File: config.mk
export PLATFORM = ihp-sg13g2
export DESIGN_NAME = clk_ctrl
export DESIGN_NICKNAME = d
export VERILOG_FILES = /design/src/rtl/clk_ctrl.sv
export SDC_FILE = /design/constraint.sdc
export NUM_CORES = 1
export LEC_CHECK = 0
export BUFFER_PORTS_ARGS = -buffer_cell sg13g2_buf_4
export CELL_PAD_IN_SITES_DETAIL_PLACEMENT = 1
export CELL_PAD_IN_SITES_GLOBAL_PLACEMENT = 2
export CORE_MARGIN = 20
export CORE_UTILIZATION = 39
export CTS_CLUSTER_DIAMETER = 100
export CTS_CLUSTER_SIZE = 6
export DETAILED_ROUTE_END_ITERATION = 8
export PLACE_DENSITY_LB_ADDON = 0.1
export SLEW_MARGIN = 25
export SYNTH_ARGS = -nofsm -noshare
export SYNTH_HDL_FRONTEND = slang
export SYNTH_SLANG_ARGS = --single-unit
export TNS_END_PERCENT = 20
File: constraint.sdc
create_clock -name clk -period 1.8 [get_ports clk]
set_input_delay 0.54 -clock clk [delete_from_list [all_inputs] [get_ports clk]]
set_output_delay 0.54 -clock clk [all_outputs]
set_load 0.02 [all_outputs]
File: src/rtl/clk_ctrl.sv
// CPU clock/reset controller: waits for PLL lock, holds CPU reset, then
// issues clock enables in free-run, divided slow-run or debounced single-step.
module clk_ctrl #(
   parameter int unsigned RST_CYCLES = 16,
   parameter int unsigned DEB_CYCLES = 1024,
   parameter int unsigned DIV_W      = 24
) (
   input  logic             clk,
   input  logic             rst_n,
   input  logic             pll_lock,
   input  logic             run_req,
   input  logic             step_btn,
   input  logic             slow_mode,
   input  logic [DIV_W-1:0] div_val,
   output logic             cpu_rst_n,
   output logic             cpu_en,
   output logic [2:0]       state_o,
   output logic [15:0]      en_cnt
);

   localparam int unsigned HOLD_W = $clog2(RST_CYCLES + 1);
   localparam int unsigned DEB_W  = $clog2(DEB_CYCLES + 1);

   typedef enum logic [2:0] {
      WAIT_LOCK = 3'd0,
      RST_HOLD  = 3'd1,
      STOP      = 3'd2,
      RUN       = 3'd3,
      STEP      = 3'd4
   } state_t;

   state_t             state, state_nx;
   logic [1:0]         lock_q, run_q, btn_q;
   logic               lock_s, run_s, btn_s;
   logic [DEB_W-1:0]   deb_cnt;
   logic               deb_lvl, deb_prev;
   logic               step_c;
   logic [HOLD_W-1:0]  hold_cnt;
   logic [DIV_W-1:0]   div_cnt;
   logic               div_match_c;
   logic               cpu_rst_nx, cpu_en_nx;

   assign lock_s      = lock_q[1];
   assign run_s       = run_q[1];
   assign btn_s       = btn_q[1];
   assign step_c      = deb_lvl & ~deb_prev;
   assign div_match_c = (div_cnt >= div_val);
   assign state_o     = state;

   // Two-flop synchronizers for the asynchronous inputs
   always_ff @(posedge clk or negedge rst_n) begin
      if (!rst_n) begin
         lock_q <= '0;
         run_q  <= '0;
         btn_q  <= '0;
      end else begin
         lock_q <= {lock_q[0], pll_lock};
         run_q  <= {run_q[0], run_req};
         btn_q  <= {btn_q[0], step_btn};
      end
   end

   // Debounce: accept a new button level only after DEB_CYCLES steady differing cycles
   always_ff @(posedge clk or negedge rst_n) begin
      if (!rst_n) begin
         deb_cnt  <= '0;
         deb_lvl  <= 1'b0;
         deb_prev <= 1'b0;
      end else begin
         deb_prev <= deb_lvl;
         if (btn_s == deb_lvl) begin
            deb_cnt <= '0;
         end else if (deb_cnt == DEB_W'(DEB_CYCLES - 1)) begin
            deb_lvl <= btn_s;
            deb_cnt <= '0;
         end else begin
            deb_cnt <= deb_cnt + DEB_W'(1);
         end
      end
   end

   // Reset-hold and slow-mode divider counters
   always_ff @(posedge clk or negedge rst_n) begin
      if (!rst_n) begin
         hold_cnt <= '0;
         div_cnt  <= '0;
      end else begin
         hold_cnt <= (state == RST_HOLD) ? hold_cnt + HOLD_W'(1) : '0;
         if (state != RUN || div_match_c) div_cnt <= '0;
         else                             div_cnt <= div_cnt + DIV_W'(1);
      end
   end

   // State register and registered CPU controls
   always_ff @(posedge clk or negedge rst_n) begin
      if (!rst_n) begin
         state     <= WAIT_LOCK;
         cpu_rst_n <= 1'b0;
         cpu_en    <= 1'b0;
      end else begin
         state     <= state_nx;
         cpu_rst_n <= cpu_rst_nx;
         cpu_en    <= cpu_en_nx;
      end
   end

   // Next-state and next-output logic; loss of lock overrides everything
   always_comb begin
      state_nx   = state;
      cpu_rst_nx = 1'b1;
      cpu_en_nx  = 1'b0;
      case (state)
         WAIT_LOCK: begin
            cpu_rst_nx = 1'b0;
            if (lock_s) state_nx = RST_HOLD;
         end
         RST_HOLD: begin
            cpu_rst_nx = 1'b0;
            if (hold_cnt == HOLD_W'(RST_CYCLES - 1)) state_nx = STOP;
         end
         STOP: begin
            if (run_s)       state_nx = RUN;
            else if (step_c) state_nx = STEP;
         end
         RUN: begin
            cpu_en_nx = ~slow_mode | div_match_c;
            if (!run_s) state_nx = STOP;
         end
         STEP: begin
            cpu_en_nx = 1'b1;
            state_nx  = STOP;
         end
         default: state_nx = WAIT_LOCK;
      endcase
      if (state != WAIT_LOCK && !lock_s) state_nx = WAIT_LOCK;
   end

   // Enable counter, cleared while the CPU is held in reset
   always_ff @(posedge clk or negedge rst_n) begin
      if (!rst_n)          en_cnt <= '0;
      else if (!cpu_rst_n) en_cnt <= '0;
      else if (cpu_en)     en_cnt <= en_cnt + 16'd1;
   end

endmodule

# Yosys cells after proc, flatten, opt, wreduce, memory -nomap -nowiden
# Index checks and enable logic that the tools add are counted.
# word_totals
ff_bits,69
latch_bits,0
ram_bits,0
mem_bits_ro,0
inputBits,30
wordCells,58
n_memories,0
# op_classes
addsub,4
multipliers,0
n_div,0
magnitude_cmp,1
n_eq_ne,13
n_shift,0
n_mux,15
bitwise,5
reduce_logical,8
# op_table
op,count
2-to-1 mux 16 bit,2
adder 24 x 1 -> 24 bit (second input constant),1
>= comparator 24 bit,1
2-to-1 mux 24 bit,1
2-to-1 mux 11 bit,2
2-to-1 mux 3 bit,6
adder 16 x 1 -> 16 bit (second input constant),1
one-hot mux 3 bit (5 select lines),1
adder 11 x 1 -> 11 bit (second input constant),1
equality test 11 x 10 -> 1 bit (second input constant),1
equality test 3 x 2 -> 1 bit (second input constant),2
!= test 3 bit (second input constant),2
adder 5 x 1 -> 5 bit (second input constant),1
equality test 5 x 4 -> 1 bit (second input constant),1
2-to-1 mux 5 bit,1
!= test 4 bit (second input constant),1
AND reduction 4 bit,1
equality test 3 x 1 -> 1 bit (second input constant),1
equality test 3 bit (second input constant),1
zero test 3 bit,1
!= test 3 x 1 -> 1 bit (second input constant),1
!= test 3 x 2 -> 1 bit (second input constant),1
inverter 1 bit,3
nonzero test 3 bit,1
other kinds (11),11

# Longest topological paths before layout
# Gate-level depths: netlist of the first run.
# depth
depth_word,6
depth_mapped,9

# Worst setup path after synthesis of the first run
# No wires, ideal clock.
# synth_timing
path_type,input port to flip-flop
from,input port div_val[22]
to,register div_cnt[10]
setup_time_ns,0.126
arrival_time_ns,1.438
required_time_ns,1.674
path_slack_ns,0.236
stages,8
path_buffers,2
cell_sequence,nand2b_1 -> nand3_1 -> nor4_1 -> nand3b_1 -> or4_1 -> buf_1 -> buf_2 -> a21oi_1
# synth_via
elab_chain_cells,3
# synth_lines
element,line,text
from (decl),14,"input logic [DIV_W-1:0] div_val,"
>= comparator 24 bit,47,assign div_match_c = (div_cnt >= div_val);
logical OR 1 bit,89,if (state != RUN || div_match_c) div_cnt <= '0;
2-to-1 mux 24 bit,89,
to (signal assigned),90,else div_cnt <= div_cnt + DIV_W'(1);
to (decl),39,logic [DIV_W-1:0] div_cnt;
# No other way between the ends.
# A chain may end at the register's enable or synchronous reset.

# Final worst setup path of the first run
# layout_timing
from,register div_cnt[4]
to,register div_cnt[22]
# layout_via
elab_chain_cells,3
word_cells_on_any_way,4
classes_between,1 x add/sub; 1 x order compare; 1 x mux; 1 x reduce/logical
# layout_lines
element,line
>= comparator 24 bit,47
logical OR 1 bit,89
2-to-1 mux 24 bit *,89
# Every way passes the cells marked *; elsewhere a longest branch is shown, timed or not.

==> results of run 1 <==
==> layer usage <==
metal	wire, um	track usage, %	vias up
Metal5	0	0	-
Metal4	2	0	0
Metal3	4920	9.14	2
Metal1	-	-	1524
Metal2	6410	14.3	1235
==> report_power, final <==
group	switching [W]	internal [W]
Clock	0.000423	0.000687
Sequential	0.00000940	0.00209
Combinational	0.0000525	0.0000598
==> stage by stage <==
step           cells  instance area [um^2]  hold WS, ns  setup WS (ns)  power (W)
5_1_grt          474                  7850        0.200          0.139    0.00342
3_3_place_gp     446                  7400        0.185         0.0514    0.00223
4_1_cts          474                  7850        0.192          0.295    0.00335
3_5_place_dp     446                  7400        0.185        0.00212    0.00223
6_report         474                  7850        0.194          0.312    0.00332
2_1_floorplan    374                  6490        0.184          0.236    0.00215
==> flip-flops by register name, summed over array words and instances (netlist names) <==
| register | cells |
|---|---|
| cpu_rst_n | 1 |
| deb_lvl | 1 |
| div_cnt | 24 |
| cpu_en | 1 |
| en_cnt | 16 |
| state_o | 3 |
| hold_cnt | 5 |
| btn_q | 2 |
| deb_prev | 1 |
| lock_q | 2 |
| run_q | 2 |
| deb_cnt | 11 |
==> worst max-delay path by stage <==
stage	from	endpoint	slack [ns]	depth (start not counted)
after floorplan	div_val[22]	div_cnt[10]	0.24	8
after global placement	div_val[22]	div_cnt[0]	0.05	9
after detailed placement	div_val[20]	div_cnt[15]	0.002	9
after CTS	div_cnt[4]	div_cnt[22]	0.29	6
after global routing	div_cnt[4]	div_cnt[22]	0.14	6
final	div_cnt[4]	div_cnt[22]	0.31	6
==> layout make-up <==
class	instances	area, um^2	share of cell area [%]
multi-input combinational	280	2950	37.6
inverter	17	92.5	1.18
clock buffer	17	392	4.99
timing repair buffer	80	980	12.5
clock inverter	11	59.9	0.762
sequential	69	3380	43.0
==> layout by cell type (no fill, tap or decap), drive strengths merged <==
cell,netlist,final
a21o,2,2
a21oi,30,30
a221oi,4,4
a22oi,3,3
and2,20,20
and3,2,2
and4,3,3
buf,8,97
dfrbpq,69,69
inv,17,28
mux2,1,1
nand2,20,20
nand2b,26,26
nand3,14,14
nand3b,6,6
nand4,17,17
nor2,22,22
nor2b,19,19
nor3,8,8
nor4,9,9
o21ai,10,10
or2,3,3
or4,1,1
xnor2,32,32
xor2,28,28
==> logic make-up (layout without fill, tap and decap cells) <==
group                  after synthesis  count (layout)  share of synthesized area, %
AND/OR/NAND/NOR                    170             170                          24.3
flip-flops                          69              69                          52.1
XOR/XNOR                            60              60                          13.4
AO/OA/AOI/OAI                       49              49                          7.47
buffers and inverters               25             125                          2.41
multiplexers                         1               1                         0.280
==> impl_metrics.env, run 1 <==
export IMPL_grt_remaining_overflow=0
export IMPL_syn2layout_area_growth_pct=21.1
export IMPL_die_area_um2=28500
export IMPL_synth_area_um2=6490
export IMPL_reg2reg_to="div_cnt[22]"
export IMPL_drtIter0Drc=106
export IMPL_htreeDepth=4
export IMPL_rows=33
export IMPL_boundaryPins=51
export IMPL_vdd_ir_drop_max_mv=4.95
export IMPL_cp_slowest_cell="nor4_1"
export IMPL_ys_ff_latch=69
export IMPL_crit_buf_inv=0
export IMPL_io_buffers=50
export IMPL_drv_fanout=1
export IMPL_die_y_um=169
export IMPL_worstHoldEndpoint="btn_q[1]"
export IMPL_cts_setup_buffers=0
export IMPL_slew_headroom_pct=88.5
export IMPL_clockRootBuffer="buf_4"
export IMPL_cp_cell_sequence="nand4_1, nor4_1, and4_1, nand3_1, xor2_1, a21oi_1"
export IMPL_fillCellCount=1069
export IMPL_post_synth_most_frequent_cells="dfrbpq_1, xnor2_1, a21oi_1, xor2_1, nand2b_1"
export IMPL_violations="max-fanout violations"
export IMPL_ys_warnings_count=1
export IMPL_min_path_type="reg2reg"
export IMPL_setup_viol=0
export IMPL_r2r_slack_ns=0.31
export IMPL_grt_pass1_wl_um=18700
export IMPL_path_clk_slew_ns=0.04
export IMPL_tightest_slew_ns=0.288
export IMPL_r2r_cells=6
export IMPL_end_kind="flip-flop"
export IMPL_crit_family="simple AND/OR/NAND/NOR gates"
export IMPL_status="complete, but fails checks"
export IMPL_detail_route_wl_per_cell_um=23.9
export IMPL_clock_skew_ns=0.00739
export IMPL_hold_violations=0
export IMPL_synthesis_nets=404
export IMPL_grt_use_total_pct=5.72
export IMPL_cts_made_buffers=17
export IMPL_min_from="btn_q[0]"
export IMPL_path_class="reg2reg"
export IMPL_routed_wl_um=11300
export IMPL_postCtsResizedCells=0
export IMPL_holdPathStages=0
export IMPL_dpl_hpwl_um=8880
export IMPL_firstDrtPassIters=4
export IMPL_die_w_um=169
export IMPL_finalCriticalPeriod_ns=1.49
export IMPL_antenna_found_initial=0
export IMPL_timing_rr_start="div_cnt[4]"
export IMPL_post_route_period_util_pct=82.7
export IMPL_place_congestion=0.492
export IMPL_cts_tree="done"
export IMPL_fp_coreArea_um2=16000
export IMPL_crit_path_start_kind="flip-flop"
export IMPL_viasPerCell=5.82
export IMPL_start_util_pct=40.4
export IMPL_crit_fanout=7
export IMPL_postCtsHoldBufs=0
export IMPL_synth_top_area_cell="dfrbpq_1"
export IMPL_drc=0
export IMPL_synth_most_common_cell="dfrbpq_1"
export IMPL_ys_seq_area_share_pct=52.1
export IMPL_syn_inst=374
export IMPL_grt_max_degree=17
export IMPL_fin_tns_setup_ns=0
export IMPL_utilization_pct=48.9
export IMPL_nWellTaps=0
export IMPL_clkLatencyLatePin_ns=0.34
export IMPL_via_count=2761
export IMPL_grt_pass1_vias=3015
export IMPL_synth_area_leaders="dfrbpq_1, xnor2_1, xor2_1"
export IMPL_slew_viol_final=0
export IMPL_ys_flop_type="dfrbpq_1"
export IMPL_cpPeakStageDelay_ns=0.32
export IMPL_cp_required_ns=2.02
export IMPL_ant_nets=0
export IMPL_ctsLongestPathBuffers=2
export IMPL_synthDistinctLibCells=29
export IMPL_p_per_area_nw_per_um2=423
export IMPL_drive_gt1_share_pct=16.7
export IMPL_num_nets_final=495
export IMPL_fmax_ghz=0.672
export IMPL_netlist_area_leader_share_pct=52.1
export IMPL_arrival_ns=1.70
export IMPL_drv_cap=0
export IMPL_grt_setup_unrepaired="false"
export IMPL_antennaDiodeCount=0
export IMPL_leakagePower_nw=515
export IMPL_cts_sinks=69
export IMPL_avgSynthCellArea_um2=17.3
Note: power is estimated with default switching activity, not from simulation.
==> run 2, diff against run 1 <==
==> constraint.sdc (replaced) <==
create_clock -name clk -period 1.4 [get_ports clk]
set_input_delay 0.42 -clock clk [delete_from_list [all_inputs] [get_ports clk]]
set_output_delay 0.42 -clock clk [all_outputs]
set_load 0.02 [all_outputs]
==> run 2 against run 1 <==
The flow still finishes with violations (max-fanout violations). Design area rose by 7.5%. Routed wire length rose by 10%. Clock-buffer cell count did not move. Hold slack got worse by 0.017 ns. Total power rose by 29%. Sequential power rose by 29%. Maximum frequency rose by 11%. Via count rose by 7.2%. Sequential cell count did not move. Critical endpoint is now div_cnt[8]. Largest cell class unchanged. Highest routed layer unchanged.
==> impl_metrics.env, run 2 (synthesis results as in run 1) <==
export IMPL_post_route_period_util_pct=95.8
export IMPL_clockRootBuffer="buf_4"
export IMPL_arrival_ns=1.54
export IMPL_crit_family="simple AND/OR/NAND/NOR gates"
export IMPL_dp_cells=496
export IMPL_final_cell_mix="dfrbpq_1, buf_1, buf_4"
export IMPL_viasPerCell=5.56
export IMPL_finalCriticalPeriod_ns=1.34
export IMPL_die_area_um2=28500
export IMPL_drive_gt1_share_pct=21.2
export IMPL_reg2reg_to="div_cnt[8]"
export IMPL_firstDrtPassIters=4
export IMPL_min_path_type="in2reg"
export IMPL_largest_register="div_cnt"
export IMPL_ant_nets=0
export IMPL_start_util_pct=40.4
export IMPL_cp_required_ns=1.60
export IMPL_fmax_ghz=0.746
export IMPL_fp_coreArea_um2=16000
export IMPL_detail_route_wl_per_cell_um=23.5
export IMPL_grt_pass1_wl_um=20100
export IMPL_drc=0
export IMPL_antenna_found_initial=0
export IMPL_nWellTaps=0
export IMPL_drv_cap=0
export IMPL_grt_remaining_overflow=0
export IMPL_p_per_area_nw_per_um2=506
export IMPL_num_nets_final=554
export IMPL_grt_use_total_pct=6.19
export IMPL_io_buffers=50
export IMPL_grt_setup_unrepaired="true"
export IMPL_path_class="reg2reg"
export IMPL_cts_tree="done"
export IMPL_timing_rr_start="div_cnt[18]"
export IMPL_status="complete, but fails checks"
export IMPL_drtIter0Drc=80
export IMPL_final_setup_worst_slack_ns=0.0592
export IMPL_top_regs="div_cnt: 24 flops, en_cnt: 16 flops, deb_cnt: 11 flops"
export IMPL_cp_cell_sequence="nor2b_2, a221oi_1, nor4_2, nand3b_1, or4_1, buf_2, buf_8, a21oi_1"
export IMPL_tightest_slew_ns=0.292
export IMPL_slew_headroom_pct=88.4
export IMPL_min_from="pll_lock"
export IMPL_drv_fanout=1
export IMPL_clock_skew_ns=0.00366
export IMPL_leakagePower_nw=477
export IMPL_grt_pass1_vias=3197
export IMPL_setup_viol=0
export IMPL_r2r_slack_ns=0.06
export IMPL_htreeDepth=4
export IMPL_crit_fanout=7
export IMPL_antennaDiodeCount=0
export IMPL_utilization_pct=52.6
export IMPL_vdd_ir_drop_max_mv=3.87
export IMPL_dr_wl_metal4_um=20
export IMPL_slew_viol_final=0
export IMPL_timing_hold_ws_ns=0.177
export IMPL_r2r_cells=8
export IMPL_grt_max_degree=17
export IMPL_worstHoldEndpoint="lock_q[0]"
export IMPL_violations="max-fanout violations"
export IMPL_die_w_um=169
export IMPL_end_kind="flip-flop"
export IMPL_wl_metal2_um=7560
export IMPL_die_y_um=169
export IMPL_largest_reg_flops=24
export IMPL_cts_sinks=69
export IMPL_via_count=2961
export IMPL_dpl_hpwl_um=9940
export IMPL_fillCellCount=1085
export IMPL_rows=33
export IMPL_postCtsHoldBufs=0
export IMPL_pre_cts_ws_ns=-0.213
export IMPL_clkLatencyLatePin_ns=0.33
export IMPL_crit_path_start_kind="flip-flop"
export IMPL_crit_buf_inv=2
export IMPL_routed_wl_um=12500
export IMPL_syn2layout_area_growth_pct=30.2
export IMPL_fin_cells=533
export IMPL_place_congestion=0.484
export IMPL_cpPeakStageDelay_ns=0.21
export IMPL_fin_tns_setup_ns=0
export IMPL_cts_made_buffers=17
export IMPL_boundaryPins=51
export IMPL_hold_violations=0
export IMPL_path_clk_slew_ns=0.03
export IMPL_holdPathStages=1
export IMPL_dr_wl_metal3_um=4930
export IMPL_cp_slowest_cell="or4_1"
export IMPL_ctsLongestPathBuffers=2
==> run 2: repair_timing <==
action / CTS / global route
endpoints found under the setup margin: 1 / 28
pin swaps: 0 / 17
resized for setup: 1 / 32
setup buffers: 0 / 9
hold endpoints to repair: 0 / 0
==> run 2: cell type report <==
cell class | instances | area, um^2 | share of cell area [%]
clock buffers | 17 | 392 | 4.64
clock inverters | 11 | 59.9 | 0.709
inverters | 17 | 92.5 | 1.10
multi-input cells | 280 | 2990 | 35.4
flip-flops and latches | 69 | 3390 | 40.2
repair buffers | 139 | 1520 | 18.0
==> run 2: worst max-delay path by stage <==
| stage | start | to | slack [ns] | cells after the start |
|---|---|---|---|---|
| finish | div_cnt[18] | div_cnt[8] | 0.06 | 8 |
| global route | div_cnt[7] | div_cnt[8] | -0.04 | 10 |
| global placement | div_val[18] | div_cnt[23] | -0.15 | 8 |
| floorplan | cpu_en | en_cnt[15] | -0.004 | 6 |
| CTS | div_cnt[3] | div_cnt[14] | 0.002 | 7 |
| detailed placement | div_val[18] | div_cnt[8] | -0.21 | 8 |
==> run 2: layer usage <==
metal	share of wire, %	vias up	track usage (%)
Metal1	-	1640	-
Metal2	60	1315	16.5
Metal3	39	6	9.16
Metal4	0.16	0	0
Metal5	0	-	0
==> run 2: worst register-to-register path, stage delays in order (launching register included) <==
cell      delay, ns
dfrbpq_2       0.20
nor2b_2        0.10
a221oi_1       0.17
nor4_2         0.12
nand3b_1       0.15
or4_1          0.21
buf_2          0.11
buf_8          0.09
a21oi_1        0.08
==> run 2: metrics by stage <==
step                      power (W)  area [um^2]
after floorplan             0.00277         6530
after global placement      0.00287         7780
after detailed placement    0.00288         7780
after CTS                   0.00432         8240
after global routing        0.00442         8450
final                       0.00428         8450
==> run 2: report_power, final <==
group / switching [W] / internal, W
combinational: 0.0000705 / 0.0000836
clock: 0.000542 / 0.000883
sequential: 0.0000121 / 0.00268
total: 0.000624 / 0.00365
==> run 3, diff against run 2 <==
--- a/config.mk
+++ b/config.mk
@@ -8,6 +8,7 @@
 export BUFFER_PORTS_ARGS = -buffer_cell sg13g2_buf_4
 export CELL_PAD_IN_SITES_DETAIL_PLACEMENT = 1
 export CELL_PAD_IN_SITES_GLOBAL_PLACEMENT = 2
+export CORE_ASPECT_RATIO = 1.2
 export CORE_MARGIN = 20
 export CORE_UTILIZATION = 39
 export CTS_CLUSTER_DIAMETER = 100
==> run 3 against run 2 <==
Total power is 0.41% higher. Sequential power about the same. Non-clock buffer count shrank 6. Via count is 0.57% higher. Cell count down 1.1%. Combinational power about the same. Critical endpoint is now div_cnt[3]. Routed wire length up 1.0%. The run still ends with max-fanout violations unresolved. Maximum frequency increased by 0.24%.
==> impl_metrics.env, run 3 (synthesis results as in run 1) <==
export IMPL_nWellTaps=0
export IMPL_top_regs="div_cnt: 24 flops, en_cnt: 16 flops, deb_cnt: 11 flops"
export IMPL_io_buffers=50
export IMPL_fin_cells=527
export IMPL_p_comb_share_pct=3.6
export IMPL_r2r_slack_ns=0.06
export IMPL_cp_required_ns=1.61
export IMPL_crit_fanout=8
export IMPL_cp_slowest_cell="dfrbpq_1"
export IMPL_slew_headroom_pct=90.8
export IMPL_place_congestion=0.492
export IMPL_drtIter0Drc=100
export IMPL_min_path_type="in2reg"
export IMPL_final_cell_mix="dfrbpq_1, buf_1, buf_4"
export IMPL_largest_reg_flops=24
export IMPL_timing_rr_start="div_cnt[14]"
export IMPL_clockRootBuffer="buf_4"
export IMPL_rows=36
export IMPL_power_internal_w=0.00365
export IMPL_grt_setup_unrepaired="true"
export IMPL_final_common_cell="dfrbpq_1"
export IMPL_grt_pass1_wl_um=20100
export IMPL_path_clk_slew_ns=0.03
export IMPL_die_area_um2=28600
export IMPL_drive_gt1_share_pct=21.3
export IMPL_fp_coreArea_um2=15900
export IMPL_cts_made_buffers=17
export IMPL_via_count=2978
export IMPL_ctsLongestPathBuffers=2
export IMPL_multi_input_area_um2=3030
export IMPL_setup_viol=0
export IMPL_postCtsHoldBufs=0
export IMPL_switchingPower_w=0.000642
export IMPL_arrival_ns=1.55
export IMPL_p_per_area_nw_per_um2=510
export IMPL_viasPerCell=5.65
export IMPL_antennaDiodeCount=0
export IMPL_vdd_ir_drop_max_mv=7.03
export IMPL_boundaryPins=51
export IMPL_violations="max-fanout violations"
export IMPL_cpPeakStageDelay_ns=0.18
export IMPL_grt_max_degree=17
export IMPL_tightest_slew_ns=0.230
export IMPL_leakagePower_nw=472
export IMPL_cp_cell_sequence="buf_2, nand2b_2, buf_1, nand4_1, nor4_2, buf_2, nor4_1, a21oi_2, buf_4, a21oi_1"
export IMPL_place_area_um2=7770
export IMPL_die_y_um=181
export IMPL_drv_cap=0
export IMPL_holdPathStages=1
export IMPL_min_from="run_req"
export IMPL_status="complete, but fails checks"
export IMPL_grt_use_total_pct=6.21
export IMPL_start_util_pct=40.7
export IMPL_seqCellArea_um2=3390
export IMPL_hold_violations=0
export IMPL_grt_pass1_vias=3174
export IMPL_slew_viol_final=0
export IMPL_pwr_share_clk_pct=33.6
export IMPL_end_kind="flip-flop"
export IMPL_cts_sinks=69
export IMPL_firstDrtPassIters=4
export IMPL_seqPwrFrac_pct=62.8
export IMPL_routed_wl_um=12600
export IMPL_dp_cells=493
export IMPL_die_w_um=158
export IMPL_dpl_hpwl_um=10000
export IMPL_htreeDepth=4
export IMPL_antenna_found_initial=0
export IMPL_r2r_cells=10
export IMPL_syn2layout_area_growth_pct=29.7
export IMPL_p_sw_share_pct=15.0
export IMPL_path_class="reg2reg"
export IMPL_final_setup_worst_slack_ns=0.0624
export IMPL_reg2reg_to="div_cnt[3]"
export IMPL_grt_remaining_overflow=0
export IMPL_fmax_ghz=0.748
export IMPL_ant_nets=0
export IMPL_clkLatencyLatePin_ns=0.33
export IMPL_finalCriticalPeriod_ns=1.34
export IMPL_fillCellCount=1069
export IMPL_largest_register="div_cnt"
export IMPL_clock_skew_ns=0.00333
export IMPL_worstHoldEndpoint="run_q[0]"
export IMPL_pre_cts_ws_ns=-0.196
export IMPL_drv_fanout=1
export IMPL_cts_tree="done"
export IMPL_detail_route_wl_per_cell_um=24.0
export IMPL_crit_path_start_kind="flip-flop"
export IMPL_post_route_period_util_pct=95.5
export IMPL_path_common_cell="buf_2"
export IMPL_fin_area_um2=8410
export IMPL_drc=0
export IMPL_num_nets_final=548
## run 3: worst max-delay path: cells and delay by family (launching register included)
family | cells | cell delay, ns
flops | 1 | 0.18
buf+inv | 4 | 0.44
compound gates | 2 | 0.21
simple gates | 4 | 0.39
## run 3: metal layers
metal / GRT usage [%] / vias to the layer above / wire [um]
Metal5: 0 / - / 0
Metal4: 0 / 0 / 92
Metal3: 8.62 / 16 / 4780
Metal2: 17.1 / 1331 / 7770
Metal1: - / 1631 / -
## run 3: power by group through the flow
| stage | registers (W) | clock network [W] | logic (W) |
|---|---|---|---|
| floorplan | 0.00272 | 0 | 0.0000492 |
| global placement | 0.00272 | 0 | 0.000151 |
| detailed placement | 0.00272 | 0 | 0.000154 |
| CTS | 0.00269 | 0.00148 | 0.000156 |
| global route | 0.00270 | 0.00157 | 0.000171 |
| finish | 0.00270 | 0.00144 | 0.000157 |
## run 3: cell type report
cell class	instances	area share, %
flip-flops and latches	69	40.3
multi-input cells	280	36.0
repair buffers	133	17.2
clock buffers	17	4.66
inverters	17	1.10
clock inverters	11	0.712
## run 3: what timing repair did
| item | 4_1_cts | 5_1_grt |
|---|---|---|
| setup buffers | 0 | 6 |
| gates resized for setup | 0 | 27 |
| endpoints found under the setup margin | 0 | 25 |
## run 3: how the worst max path moves through the flow
stage / to / depth (start not counted) / from
2_1_floorplan: en_cnt[15] / 6 / cpu_en
3_3_place_gp: div_cnt[23] / 8 / div_val[18]
3_5_place_dp: div_cnt[3] / 8 / div_val[18]
4_1_cts: div_cnt[14] / 7 / div_cnt[1]
5_1_grt: div_cnt[23] / 9 / div_cnt[14]
6_report: div_cnt[3] / 10 / div_cnt[14]
## run 3: through the flow
step | power [W] | hold WS [ns] | util, % | TNS, ns
final | 0.00429 | 0.174 | 52.8 | 0
after global routing | 0.00444 | 0.138 | 52.8 | -0.125
after CTS | 0.00433 | 0.156 | 51.6 | 0
after detailed placement | 0.00288 | 0.185 | 48.8 | -4.28
after global placement | 0.00287 | 0.186 | 48.8 | -4.22
after floorplan | 0.00277 | 0.184 | - | -0.00381
